<file path="config.mk">
export PLATFORM = ihp-sg13g2
export DESIGN_NAME = ag32gbd_cam_regs
export DESIGN_NICKNAME = d
export VERILOG_FILES = /design/src/rtl/ag32gbd_pkg.sv /design/src/rtl/ag32gbd_wr_strobe.sv /design/src/rtl/ag32gbd_cam_regs.sv
export SDC_FILE = /design/constraint.sdc
export NUM_CORES = 1
export LEC_CHECK = 0
export ABC_AREA = 1
export BUFFER_PORTS_ARGS = -buffer_cell sg13g2_buf_4
export CAP_MARGIN = 20
export CORE_MARGIN = 30
export CORE_UTILIZATION = 45
export CTS_BUF_LIST = sg13g2_buf_4 sg13g2_buf_8
export DETAILED_ROUTE_END_ITERATION = 10
export PLACE_DENSITY = 0.68
export SYNTH_ARGS = -nofsm -noshare
export SYNTH_HDL_FRONTEND = slang
export SYNTH_SLANG_ARGS = --single-unit
</file>
<file path="constraint.sdc">
create_clock -name sys_clock -period 1.7 [get_ports sys_clock]
set_input_delay 0.34 -clock sys_clock [delete_from_list [all_inputs] [get_ports sys_clock]]
set_output_delay 0.34 -clock sys_clock [all_outputs]
set_load 0.01 [all_outputs]
</file>
<file path="src/rtl/ag32gbd_pkg.sv">
// Shared constants and types for the ag32gbd camera register window.
package ag32gbd_pkg;

    localparam logic [6:0] CAM_REG_CTRL         = 7'h00;
    localparam logic [6:0] CAM_REG_GAIN         = 7'h01;
    localparam logic [6:0] CAM_REG_EXP_HI       = 7'h02;
    localparam logic [6:0] CAM_REG_EXP_LO       = 7'h03;
    localparam logic [6:0] CAM_REG_EDGE         = 7'h04;
    localparam logic [6:0] CAM_REG_VREF         = 7'h05;
    localparam logic [6:0] CAM_REG_DITHER_FIRST = 7'h06;
    localparam logic [6:0] CAM_REG_DITHER_LAST  = 7'h35;

    localparam int unsigned CAM_DITHER_BYTES =
        int'(CAM_REG_DITHER_LAST - CAM_REG_DITHER_FIRST) + 1;

    // Window decode: A000-BFFF, only for RAM banks with bit 4 set.
    localparam logic [2:0]  CAM_WIN_A_HI = 3'b101;
    localparam int unsigned CAM_BANK_BIT = 4;

    typedef enum logic [1:0] {
        IDLE = 2'd0,
        REQ  = 2'd1,
        BUSY = 2'd2
    } cap_state_t;

endpackage

</file>
<file path="src/rtl/ag32gbd_wr_strobe.sv">
// Cart nWR history (resets to 2'b11) and falling-edge write pulse.
module ag32gbd_wr_strobe (
    input  logic clk_i,
    input  logic rst_ni,
    input  logic nwr_i,
    output logic wr_pulse_c
);

    logic [1:0] hist_q;
    logic [1:0] hist_d;

    always_comb begin
        hist_d = {hist_q[0], nwr_i};
    end

    always_ff @(posedge clk_i or negedge rst_ni) begin
        if (!rst_ni) begin
            hist_q <= 2'b11;
        end else begin
            hist_q <= hist_d;
        end
    end

    assign wr_pulse_c = (hist_q == 2'b10);

endmodule

</file>
<file path="src/rtl/ag32gbd_cam_regs.sv">
// Camera register window, dither matrix and capture handshake FSM.
// Optional CAM_TIMEOUT_EN: aborts a stalled capture and sets read bit7 of A000.
module ag32gbd_cam_regs
    import ag32gbd_pkg::*;
#(
    parameter int unsigned DITHER_BYTES = CAM_DITHER_BYTES
`ifdef CAM_TIMEOUT_EN
    ,
    parameter logic [23:0] TIMEOUT_CYCLES = 24'd8_000_000
`endif
) (
    input  logic        sys_clock,
    input  logic        sys_resetn,
    input  logic [15:0] Cart_a,
    input  logic [7:0]  Cart_d,
    input  logic        Cart_nWR,
    input  logic        Cart_nRD,
    input  logic        Cart_nCS,
    input  logic [4:0]  Ram_Bank_Id,
    output logic        is_accessing_regs,
    output logic [7:0]  Reg_output,
    output logic        capture_req,
    input  logic        capture_ack,
    input  logic        capture_done,
    output logic        capture_busy,
    output logic [2:0]  cam_ctrl,
    output logic [7:0]  cam_gain,
    output logic [15:0] cam_exposure,
    output logic [7:0]  cam_edge,
    output logic [7:0]  cam_vref,
    input  logic [5:0]  dither_addr,
    output logic [7:0]  dither_data
);

    logic       wr_pulse_c;
    logic [6:0] offset_c;
    logic       wr_en_c;
    logic       trigger_c;
    logic       dither_hit_c;
    logic [5:0] dither_idx_c;
    logic       timeout_flag_c;
    logic       unused_ok;

    cap_state_t state_q, state_d;
    logic       req_d, busy_d;
    logic [1:0] ctrl_hi_q, ctrl_hi_d;
    logic [7:0] gain_q, gain_d, edge_q, edge_d, vref_q, vref_d;
    logic [15:0] exp_q, exp_d;
    logic [7:0] dither_q [DITHER_BYTES];
    logic [7:0] dither_d [DITHER_BYTES];
    logic [7:0] dither_data_d;

    ag32gbd_wr_strobe u_wr_strobe (
        .clk_i      (sys_clock),
        .rst_ni     (sys_resetn),
        .nwr_i      (Cart_nWR),
        .wr_pulse_c (wr_pulse_c)
    );

    // Window mirrors every 0x80 bytes, so only the low 7 address bits decode.
    assign offset_c          = Cart_a[6:0];
    assign is_accessing_regs = (Cart_a[15:13] == CAM_WIN_A_HI) && Ram_Bank_Id[CAM_BANK_BIT];
    assign wr_en_c           = wr_pulse_c && is_accessing_regs && !Cart_nCS;
    assign trigger_c         = wr_en_c && (offset_c == CAM_REG_CTRL) && Cart_d[0];
    assign dither_hit_c      = (offset_c >= CAM_REG_DITHER_FIRST) &&
                               (32'(offset_c) < 32'(CAM_REG_DITHER_FIRST) + DITHER_BYTES);
    assign dither_idx_c      = 6'(offset_c - CAM_REG_DITHER_FIRST);
    assign unused_ok         = ^{Cart_a[12:7], Ram_Bank_Id[3:0]};

    // Register file write decode.
    always_comb begin
        ctrl_hi_d = ctrl_hi_q;
        gain_d    = gain_q;
        exp_d     = exp_q;
        edge_d    = edge_q;
        vref_d    = vref_q;
        dither_d  = dither_q;
        if (wr_en_c) begin
            case (offset_c)
                CAM_REG_CTRL:   ctrl_hi_d   = Cart_d[2:1];
                CAM_REG_GAIN:   gain_d      = Cart_d;
                CAM_REG_EXP_HI: exp_d[15:8] = Cart_d;
                CAM_REG_EXP_LO: exp_d[7:0]  = Cart_d;
                CAM_REG_EDGE:   edge_d      = Cart_d;
                CAM_REG_VREF:   vref_d      = Cart_d;
                default: begin
                    if (dither_hit_c) begin
                        dither_d[dither_idx_c] = Cart_d;
                    end
                end
            endcase
        end
        dither_data_d = (32'(dither_addr) < DITHER_BYTES) ? dither_q[dither_addr] : 8'h00;
    end

`ifdef CAM_TIMEOUT_EN
    logic [23:0] cnt_q, cnt_d;
    logic        flag_q, flag_d;
`endif

    // Capture FSM next state; done wins over ack and over a coincident trigger.
    always_comb begin
        state_d = state_q;
        unique case (state_q)
            IDLE: if (trigger_c) state_d = REQ;
            REQ: begin
                if (capture_done) begin
                    state_d = IDLE;
                end else if (capture_ack) begin
                    state_d = BUSY;
                end
            end
            BUSY: if (capture_done) state_d = IDLE;
            default: state_d = IDLE;
        endcase
`ifdef CAM_TIMEOUT_EN
        flag_d = flag_q;
        cnt_d  = (state_q == IDLE) ? 24'd0 : cnt_q + 24'd1;
        if ((state_q != IDLE) && (cnt_q == TIMEOUT_CYCLES - 24'd1)) begin
            state_d = IDLE;
            flag_d  = 1'b1;
        end else if (trigger_c) begin
            flag_d = 1'b0;
        end
`endif
        req_d  = (state_d == REQ);
        busy_d = (state_d != IDLE);
    end

    always_ff @(posedge sys_clock or negedge sys_resetn) begin
        if (!sys_resetn) begin
            state_q      <= IDLE;
            capture_req  <= 1'b0;
            capture_busy <= 1'b0;
            ctrl_hi_q    <= 2'b00;
            gain_q       <= 8'h00;
            exp_q        <= 16'h0000;
            edge_q       <= 8'h00;
            vref_q       <= 8'h00;
            dither_q     <= '{default: 8'h00};
            dither_data  <= 8'h00;
`ifdef CAM_TIMEOUT_EN
            cnt_q        <= 24'd0;
            flag_q       <= 1'b0;
`endif
        end else begin
            state_q      <= state_d;
            capture_req  <= req_d;
            capture_busy <= busy_d;
            ctrl_hi_q    <= ctrl_hi_d;
            gain_q       <= gain_d;
            exp_q        <= exp_d;
            edge_q       <= edge_d;
            vref_q       <= vref_d;
            dither_q     <= dither_d;
            dither_data  <= dither_data_d;
`ifdef CAM_TIMEOUT_EN
            cnt_q        <= cnt_d;
            flag_q       <= flag_d;
`endif
        end
    end

`ifdef CAM_TIMEOUT_EN
    assign timeout_flag_c = flag_q;
`else
    assign timeout_flag_c = 1'b0;
`endif

    // Only A000 is readable; everything else in the window is write-only.
    always_comb begin
        Reg_output = 8'h00;
        if (is_accessing_regs && !Cart_nCS && !Cart_nRD && (offset_c == CAM_REG_CTRL)) begin
            Reg_output = {timeout_flag_c, 4'b0000, ctrl_hi_q, capture_busy};
        end
    end

    assign cam_ctrl     = {ctrl_hi_q, capture_busy};
    assign cam_gain     = gain_q;
    assign cam_exposure = exp_q;
    assign cam_edge     = edge_q;
    assign cam_vref     = vref_q;

endmodule
</file>
==> results of run 1 <==
[kinds of logic (layout without fill, tap and decap cells)]
logic type             after synthesis  count (layout)
AOI/OAI and AO/OA                  519             519
other                                1               5
and+or+nand+nor                   1214            1214
buffers and inverters              365             773
DFF                                439             439
[metrics by stage]
step	TNS [ps]	hold WS [ps]	power (mW)	cells	cell area, um2
3_3_place_gp	-126	195	15.4	2882	43600
6_report	0	134	20.6	2950	45200
5_1_grt	0	86.3	21.1	2950	45200
4_1_cts	0	92.8	20.6	2949	45200
2_1_floorplan	0	191	14.8	2542	42500
3_5_place_dp	-428	199	15.4	2883	43600
[layer usage]
metal | global-route usage | wire length, um | part of all wire | vias up
Metal5 | 0 | 13 | 0.00015 | -
Metal4 | 0.00293 | 2940 | 0.034 | 8
Metal3 | 0.138 | 40400 | 0.46 | 423
Metal2 | 0.188 | 43600 | 0.50 | 8722
Metal1 | - | - | - | 9438
[final cells by class]
cell class | instances | area [um2] | share of cell area
multi-input combinational | 1733 | 14800 | 0.328
inverter | 106 | 615 | 0.0136
timing repair buffer | 601 | 6690 | 0.148
clock inverter | 1 | 5.44 | 0.000120
clock buffer | 65 | 1530 | 0.0339
sequential | 439 | 21500 | 0.476
tie | 5 | 36.3 | 0.000803
[worst min path at each step]
stage                                startpoint               endpoint  slack (ps)  cells after the start
final                                  Cart_nWR  u_wr_strobe.hist_q[0]         130                      2
after global routing                   Cart_nWR  u_wr_strobe.hist_q[0]          90                      2
after CTS                              Cart_nWR  u_wr_strobe.hist_q[0]          90                      2
after detailed placement  u_wr_strobe.hist_q[0]  u_wr_strobe.hist_q[1]         200                      0
after global placement    u_wr_strobe.hist_q[0]  u_wr_strobe.hist_q[1]         190                      0
after floorplan           u_wr_strobe.hist_q[0]  u_wr_strobe.hist_q[1]         190                      0
[power breakdown]
| part | total [mW] | switching (mW) | internal, mW |
|---|---|---|---|
| registers | 14.0 | 0.0130 | 14.0 |
| clock network | 5.36 | 2.54 | 2.82 |
| logic | 1.24 | 0.808 | 0.432 |
[cells in the final DEF, fill, tap and decap left out]
master,count
a21oi_1,61
buf_8,122
o21ai_1,458
nand2_1,606
dfrbpq_1,439
nor2b_1,14
buf_1,281
inv_2,6
nor3_2,2
nor2b_2,3
nand3b_1,10
nand4_1,1
nor2_2,3
nor3_1,2
and2_1,2
nand2_2,89
buf_2,94
nand3_1,304
inv_4,5
buf_4,169
nor2_1,28
nand2b_1,150
tielo,5
inv_1,96
[state kept, by name (all words and copies together) (netlist names)]
| name | count |
|---|---|
| cam_edge | 8 |
| cam_exposure | 16 |
| cam_gain | 8 |
| cam_vref | 8 |
| capture_busy | 1 |
| ctrl_hi_q | 2 |
| dither_data | 8 |
| dither_q | 384 |
| state_q | 2 |
| u_wr_strobe.hist_q | 2 |
==> results.txt, run 1 <==
Starting density of the core: 0.452
Placer Congestion: 0.538
Final Setup Violations: 0
Hold Crit Class: primary input to flip-flop
1st-iter DRT viols: 903
Clock buffer depth: 3
Final hold violations: 0
DRT Pass-1 Iters: 5
Vias: 18.6k
Area contributors post-synth: dfrbpq_1 51%, nand2_1 10%, o21ai_1 9.8%, nand3_1 6.5%, buf_16 6.2%
Antenna violations before repair: 0
Post-Synthesis Cells: 2538
Final ANT Viol Nets: 0
Share of cells above drive strength 1: 0.167
Slowest cell on the critical path: nand2b_1
Pin count of the biggest net entering global routing: 9
Clock transition at the registers of the reported paths: 30 ps
Largest family of logic cells by synthesized area: simple AND/OR/NAND/NOR gates
Simple-gate share of the synthesized area: 0.238
Routed wire per std cell: 29.5 um
Crit path max fanout: 3
XOR/XNOR Fraction of Synth Area: 0
First-pass GRT wire length: 131 mm
Syn Area/Cell: 16.7 um2
Max Fclk: 636 MHz
Leakage: 3290 nW
Commonest cells post-synth: 606 x nand2_1, 458 x o21ai_1, 439 x dfrbpq_1
DIE AREA: 135000 um2
Setup Fix Bufs, Post-CTS: 0
R2r setup slk: 300 ps
CTS tree: done
Top Family by Delay on Critical Path: simple AND/OR/NAND/NOR gates
Crit path launch type: primary input
#FFs+latches synth: 439
Cell area after synthesis: 42500 um2
Most Frequent Cell on Critical Path: buf_4
Reg2Reg Depth: 10
# resized after CTS: 0
Main synth FF type: dfrbpq_1
Clock latency on the worst-skew pair: 330 ps
CP bufs+invs: 4
Fin. max-slew vios: 0
Remaining Overflow, GRT: 0
Period utilization: 0.924
DIE WIDTH: 367 um
Compound-Gate Fraction of Synth Area: 0.111
Fin util: 0.481
Tap cells: 0
Syn. warnings: 1
PortBufs: 88
H-tree Lvls: 3
Pre-CTS setup slack: -48.7 ps
Root buf cell: buf_8
Crit. End Element: output port
Critical path arrival: 1230 ps
Die height: 367 um
Final min period: 1570 ps
Setup WS post-layout: 129 ps
Area Overhead vs Synth: 6.35%
RR Endpoint: dither_q[324]
Rows: 81
Critical path destination: Reg_output[2]
# clock sinks: 439
Vias per Instance: 6.30
DP HPWL: 66.9 mm
Relative slew slack: 0.864
Cell taking the most area after synthesis: dfrbpq_1
Wirelength, routed: 87.0 mm
I/O Pins: 104
Post-synthesis mux area share: 0
Setup CP Type: primary input to output port
Core Box Area: 93900 um2
CTS Buf Count: 64
RSZ-0062 raised after global routing: false
Worst endpoint required time: 1360 ps
Top-count cell post-synth: nand2_1
Seq/Total Area, Yosys: 0.506
Top-area cell type share of the netlist area: 0.506
Reg-to-reg startpoint: u_wr_strobe.hist_q[0]
CTS Hold Bufs: 0
Vias in the first global route: 18.8k
Gr usage total: 0.0809
Status: completed
CP peak stage delay: 120 ps
Critical Path Stages: 10
Worst path cell trace: buf_4 > inv_1 > nand2_1 > nor2_1 > nand2b_1 > nor2b_2 > nand4_1 > buf_2 > nor2b_1 > buf_4
Worst-Margin Slew: 341 ps
Max-cap violations: 0
CP startpoint: Cart_a[4]
Yosys cell types: 26
Max-fanout violation count: 0
Layout Nets: 2992
Antenna diodes: 0
Peak VDD IR: 14500 uV
PwrDens: 456 nW/um2
Clock skew: 15.8 ps
FILL cells: 5492
Residual DRC count: 0
No activity file was read; power rests on OpenSTA's default activity.
==> run 2, diff against run 1 <==
Settings changed: HOLD_SLACK_MARGIN from default to 0.15.
==> run 2 against run 1 <==
Net effect: total power is essentially flat; cell count is essentially flat; sequential power about the same; sequential share of layout area is essentially flat; first-iteration DRC count is 2.4% higher; routed wire length is essentially flat; non-clock buffer count grew 1; worst setup slack better by 5.0 ps; register-to-register slack lost 20 ps; design area is essentially flat; critical endpoint unchanged; largest cell class unchanged; largest power group unchanged; highest routed layer unchanged.
==> results.txt, run 2 (same netlist as run 1, synthesis figures left out) <==
Sw Share: 0.163 (+0.000287)
Vias in the first global route: 18.8k (+0.016%)
DIE WIDTH: 367 um (unchanged)
Worst-Margin Slew: 341 ps (+0.858 ps)
Worst endpoint required time: 1360 ps (about the same)
PwrDens: 456 nW/um2 (about the same)
Residual DRC count: 0 (unchanged)
Starting density of the core: 0.452 (unchanged)
Vias per Instance: 6.31 (+0.20%)
Biggest register: dither_q
Rows: 81 (unchanged)
Clk network pwr share: 0.260 (about the same)
CTS tree: done
Routed wire per std cell: 29.5 um (about the same)
Leakage: 3290 nW (about the same)
CTS Buf Count: 64 (unchanged)
Crit path max fanout: 3 (unchanged)
Most frequent cells in the layout: 606 x nand2_1, 458 x o21ai_1, 439 x dfrbpq_1
Metal3 Wirelength: 40.3 mm (about the same)
Final min period: 1570 ps (-4.98 ps)
Max Fclk: 638 MHz (+0.32%)
DRT Pass-1 Iters: 5 (unchanged)
1st-iter DRT viols: 925 (+2.4%)
Antenna violations before repair: 0 (unchanged)
DP HPWL: 66.9 mm (unchanged)
Wirelength, routed: 87.0 mm (about the same)
Setup WS post-layout: 134 ps (+4.98 ps)
# resized after CTS: 0 (unchanged)
Crit. End Element: output port
P_int: 17.3 mW (about the same)
Vias: 18.6k (+0.23%)
Crit path launch type: primary input
PortBufs: 88 (unchanged)
Final hold violations: 0 (unchanged)
Fin. max-slew vios: 0 (unchanged)
Most common cell after layout, fill and taps aside: nand2_1
Root buf cell: buf_8
Area Overhead vs Synth: 6.39% (about the same)
Final Setup Violations: 0 (unchanged)
Period utilization: 0.921 (-0.00293)
Clock latency on the worst-skew pair: 330 ps (about the same)
WL Metal2: 43.8 mm (+0.42%)
Share of cells above drive strength 1: 0.167 (about the same)
Number of flip-flops under the largest register name: 384 (unchanged)
Fin util: 0.481 (about the same)
Die height: 367 um (unchanged)
Pre-CTS setup slack: -48.7 ps (unchanged)
Cells after DPL: 2883 (unchanged)
H-tree Lvls: 3 (unchanged)
Relative slew slack: 0.864 (about the same)
Comb pwr share: 0.060 (about the same)
Pin count of the biggest net entering global routing: 9 (unchanged)
Antenna diodes: 0 (unchanged)
Layout Nets: 2993 (+0.033%)
Gr usage total: 0.0809 (about the same)
Clock buffer depth: 3 (unchanged)
Remaining Overflow, GRT: 0 (unchanged)
First-pass GRT wire length: 131 mm (about the same)
Non-Filler Instances: 2951 (+0.034%)
R2r setup slk: 280 ps (-20 ps)
Flop pwr share: 0.680 (about the same)
DIE AREA: 135000 um2 (unchanged)
Final ANT Viol Nets: 0 (unchanged)
Max-fanout violation count: 0 (unchanged)
Max-cap violations: 0 (unchanged)
# clock sinks: 439 (unchanged)
Setup CP Type: primary input to output port
Setup TNS Final: 0 ps (unchanged)
I/O Pins: 104 (unchanged)
Clock transition at the registers of the reported paths: 30 ps (about the same)
Total power: 20.6 mW (about the same)
Critical path arrival: 1230 ps (about the same)
Hold Crit Class: flip-flop to flip-flop
Status: completed
Clock skew: 15.4 ps (-0.367 ps)
RSZ-0062 raised after global routing: false
Metal4 WL: 2.85 mm (-3.3%)
Core Box Area: 93900 um2 (unchanged)
Sw power: 3.37 mW (+0.22%)
Peak VDD IR: 14500 uV (about the same)
Placer Congestion: 0.538 (unchanged)
Tap cells: 0 (unchanged)
==> run 2: cell count changes in the layout (fill, tap and decap cells not counted), sizes merged <==
cell,previous run,this run
dlygate4sd3,0,1
==> run 2: final cells by class <==
cell class	count	area, um2
Multi-Input combinational cell	1733	14800
Fill cell	5492	48700
Tie cell	5	36.3
Clock buffer	65	1530
Timing Repair Buffer	602	6710
Inverter	106	615
Clock inverter	1	5.44
Sequential cell	439	21500
==> run 2: per-stage QoR <==
step	cell area, um2	hold slack [ps]
2_1_floorplan	42500	191
3_3_place_gp	43600	195
3_5_place_dp	43600	199
4_1_cts	45200	173
5_1_grt	45200	164
6_report	45200	205
==> run 2: path summary, 6_finish.rpt <==
| check | from | endpoint | cells past startpoint |
|---|---|---|---|
| setup reg to reg | u_wr_strobe.hist_q[0] | dither_q[324] | 10 |
| hold reg to reg | u_wr_strobe.hist_q[0] | u_wr_strobe.hist_q[1] | 0 |
| hold / removal | u_wr_strobe.hist_q[0] | u_wr_strobe.hist_q[1] | 0 |
| min in group asynchronous | sys_resetn | dither_q[106] | 3 |
| max in group asynchronous | sys_resetn | dither_q[16] | 5 |
| setup / recovery | Cart_a[4] | Reg_output[2] | 10 |
==> run 2: timing repair <==
item	in CTS	in global routing
hold buffers	1	0
endpoints found under the hold margin	1	0
setup buffers	0	1
setup endpoints to repair	0	2
==> run 2: worst max-delay path, cell delays in order <==
cell and delay [ps]:
buf_4 60, inv_1 30, nand2_1 70, nor2_1 90, nand2b_1 120, nor2b_2 110, nand4_1 120, buf_2 110
nor2b_1 70, buf_4 110
==> run 2: routing by layer <==
layer   vias to the layer above  part of all wire  track usage
Metal2                     8755              0.50        0.188
Metal5                        -           0.00013            0
Metal3                      431              0.46        0.138
Metal1                     9442                 -            -
Metal4                        6             0.033      0.00293
==> run 2: power groups by stage <==
stage               Clock [mW]  Sequential, mW  Combinational, mW
global route              5.73            14.0               1.35
floorplan                    0            14.2              0.624
finish                    5.36            14.0               1.24
global placement             0            14.2               1.21
CTS                       5.38            14.0               1.24
detailed placement           0            14.2               1.23
==> run 3, diff against run 2 <==
Settings changed: PLACE_DENSITY 0.68 to 0.71, SLEW_MARGIN from default to 20.
Clock period 1.7 ns to 1.4 ns, I/O delays scaled along.
==> run 3 against run 2 <==
Net effect: critical path depth unchanged; sequential share of layout area down 1.3 points; routed wire length up 0.72%; core utilization up 1.3 points; cell count up 1.8%; critical path type unchanged; clock skew down 2.8 ps; design area up 2.8%; sequential power up 21%; largest power group unchanged; total power up 22%.
==> results.txt, run 3 (same netlist as run 1, synthesis figures left out) <==
Fin util: 0.495 (+0.0133)
Area Overhead vs Synth: 9.33%
Crit. End Element: output port
Clock skew: 12.6 ps (-2.76 ps)
DIE WIDTH: 367 um (unchanged)
DIE AREA: 135000 um2 (unchanged)
Fin. max-slew vios: 0 (unchanged)
Starting density of the core: 0.452 (unchanged)
Wirelength, routed: 87.6 mm (+0.72%)
CP peak stage delay: 120 ps (about the same)
First-pass GRT wire length: 135 mm (+2.7%)
Hold Crit Class: flip-flop to flip-flop
Top Family by Delay on Critical Path: simple AND/OR/NAND/NOR gates
Peak VDD IR: 20300 uV (+40%)
Final ANT Viol Nets: 0 (unchanged)
Reg2Reg Depth: 11 (+1)
1st-iter DRT viols: 1083 (+17%)
Slowest cell on the critical path: buf_2
PwrDens: 541 nW/um2 (+19%)
Rows: 81 (unchanged)
Cells after DPL: 2931 (+1.7%)
Placed cell areas: 44800 um2 (+2.7%)
Setup WS post-layout: 73.9 ps (-59.8 ps)
Residual DRC count: 0 (unchanged)
Relative slew slack: 0.884 (+0.0205)
CTS tree: done
Non-Filler Instances: 3003 (+1.8%)
Pre-CTS setup slack: -279 ps (-230 ps)
Layout Nets: 3045 (+1.7%)
Max-cap violations: 0 (unchanged)
PortBufs: 88 (unchanged)
Share of cells above drive strength 1: 0.197 (+0.0297)
Critical path arrival: 1050 ps (-180 ps)
Root buf cell: buf_8
Most frequent cells in the layout: 605 x nand2_1, 458 x o21ai_1, 439 x dfrbpq_1
Crit path max fanout: 3 (unchanged)
Biggest register: dither_q
Pin count of the biggest net entering global routing: 9 (unchanged)
Crit path launch type: primary input
Vias: 19.1k (+2.3%)
Final Setup Violations: 0 (unchanged)
I/O Pins: 104 (unchanged)
Clock latency on the worst-skew pair: 330 ps (about the same)
Placer Congestion: 0.519 (-3.4%)
CTS Buf Count: 64 (unchanged)
Core Box Area: 93900 um2 (unchanged)
DRT Pass-1 Iters: 5 (unchanged)
Metal2 usage in global routing: 0.197 (+0.00875)
Setup TNS Final: 0 ps (unchanged)
Clock transition at the registers of the reported paths: 30 ps (about the same)
Worst-Margin Slew: 290 ps (-51.5 ps)
Most Frequent Cell on Critical Path: buf_4
Period utilization: 0.947
Clock buffer depth: 3 (unchanged)
Vias in the first global route: 19.1k (+1.6%)
DP HPWL: 68.1 mm (+1.7%)
Max Fclk: 754 MHz
Vias per Instance: 6.35 (+0.54%)
FILL cells: 5389 (-1.9%)
Most common cell after layout, fill and taps aside: nand2_1
Tap cells: 0 (unchanged)
Number of flip-flops under the largest register name: 384 (unchanged)
# clock sinks: 439 (unchanged)
Status: completed
Setup CP Type: primary input to output port
RSZ-0062 raised after global routing: false
WHS Path Cells: 0 (unchanged)
Metal4 Usage GRT: 0.00142 (-0.00151)
Worst path cell trace: buf_4 > inv_2 > nand2_2 > nor2_2 > nand2b_1 > nor2b_2 > nand4_1 > buf_2 > nor2b_1 > buf_4
Leakage: 3240 nW (-1.3%)
Max-fanout violation count: 0 (unchanged)
Remaining Overflow, GRT: 0 (unchanged)
GR peak layer: Metal2
Final hold violations: 0 (unchanged)
Total power: 25.1 mW (+22%)
Antenna diodes: 0 (unchanged)
Routed wire per std cell: 29.2 um (-1.0%)
Fin area: 46500 um2 (+2.8%)
Metal3 usage in global routing: 0.137 (-0.000369)
R2r setup slk: 120 ps (-160 ps)
Min Hold Slack: 205 ps (-0.785 ps)
CP bufs+invs: 4 (unchanged)
Gr usage total: 0.0824 (+0.00151)
Critical Path Stages: 10 (unchanged)
Antenna violations before repair: 0 (unchanged)
Worst endpoint required time: 1120 ps (-240 ps)
H-tree Lvls: 3 (unchanged)
Final min period: 1330 ps
Die height: 367 um (unchanged)
[run 3: cell count changes in the layout (fill, tap and decap cells not counted)]
cell           change
buf_16             +3
nor2_2             +1
buf_1             -44
nor2b_2            +2
nand2_2            +1
nor2_1             -1
buf_8             +23
dlygate4sd3_1      +2
nor2b_1            -2
nand2_1            -1
buf_4             +41
buf_2             +27
[run 3: area by class of cell]
cell class | count | area [um2] | area share
Clock buffer | 65 | 1530 | 0.0330
Inverter | 106 | 615 | 0.0132
Tie cell | 5 | 36.3 | 0.000781
Clock inverter | 1 | 5.44 | 0.000117
Timing Repair Buffer | 654 | 7940 | 0.171
Multi-Input combinational cell | 1733 | 14800 | 0.319
Sequential cell | 439 | 21500 | 0.463
[run 3: power by group]
part	total [mW]	switching, mW	internal, mW
logic	1.59	0.992	0.602
registers	17.0	0.0163	17.0
clock network	6.51	3.09	3.42
total	25.1	4.10	21.0
[run 3: path summary, 6_finish.rpt]
kind / from / endpoint
max reg2reg: u_wr_strobe.hist_q[0] / dither_q[35]
min: u_wr_strobe.hist_q[0] / u_wr_strobe.hist_q[1]
min in group asynchronous: sys_resetn / dither_q[325]
min reg2reg: u_wr_strobe.hist_q[0] / u_wr_strobe.hist_q[1]
max in group asynchronous: sys_resetn / dither_q[167]
max: Cart_a[3] / Reg_output[0]
[run 3: timing repair]
action	in CTS	in global routing
cloned	0	0
setup buffers	1	3
hold buffers	3	0
endpoints found under the setup margin	3	4
pin swaps	1	4
hold endpoints to repair	4	0
resized for setup	2	3
[run 3: layer usage]
| layer | wire length, um | part of all wire |
|---|---|---|
| Metal4 | 3460 | 0.039 |
| Metal5 | 150 | 0.0017 |
| Metal3 | 40000 | 0.46 |
| Metal2 | 44000 | 0.50 |
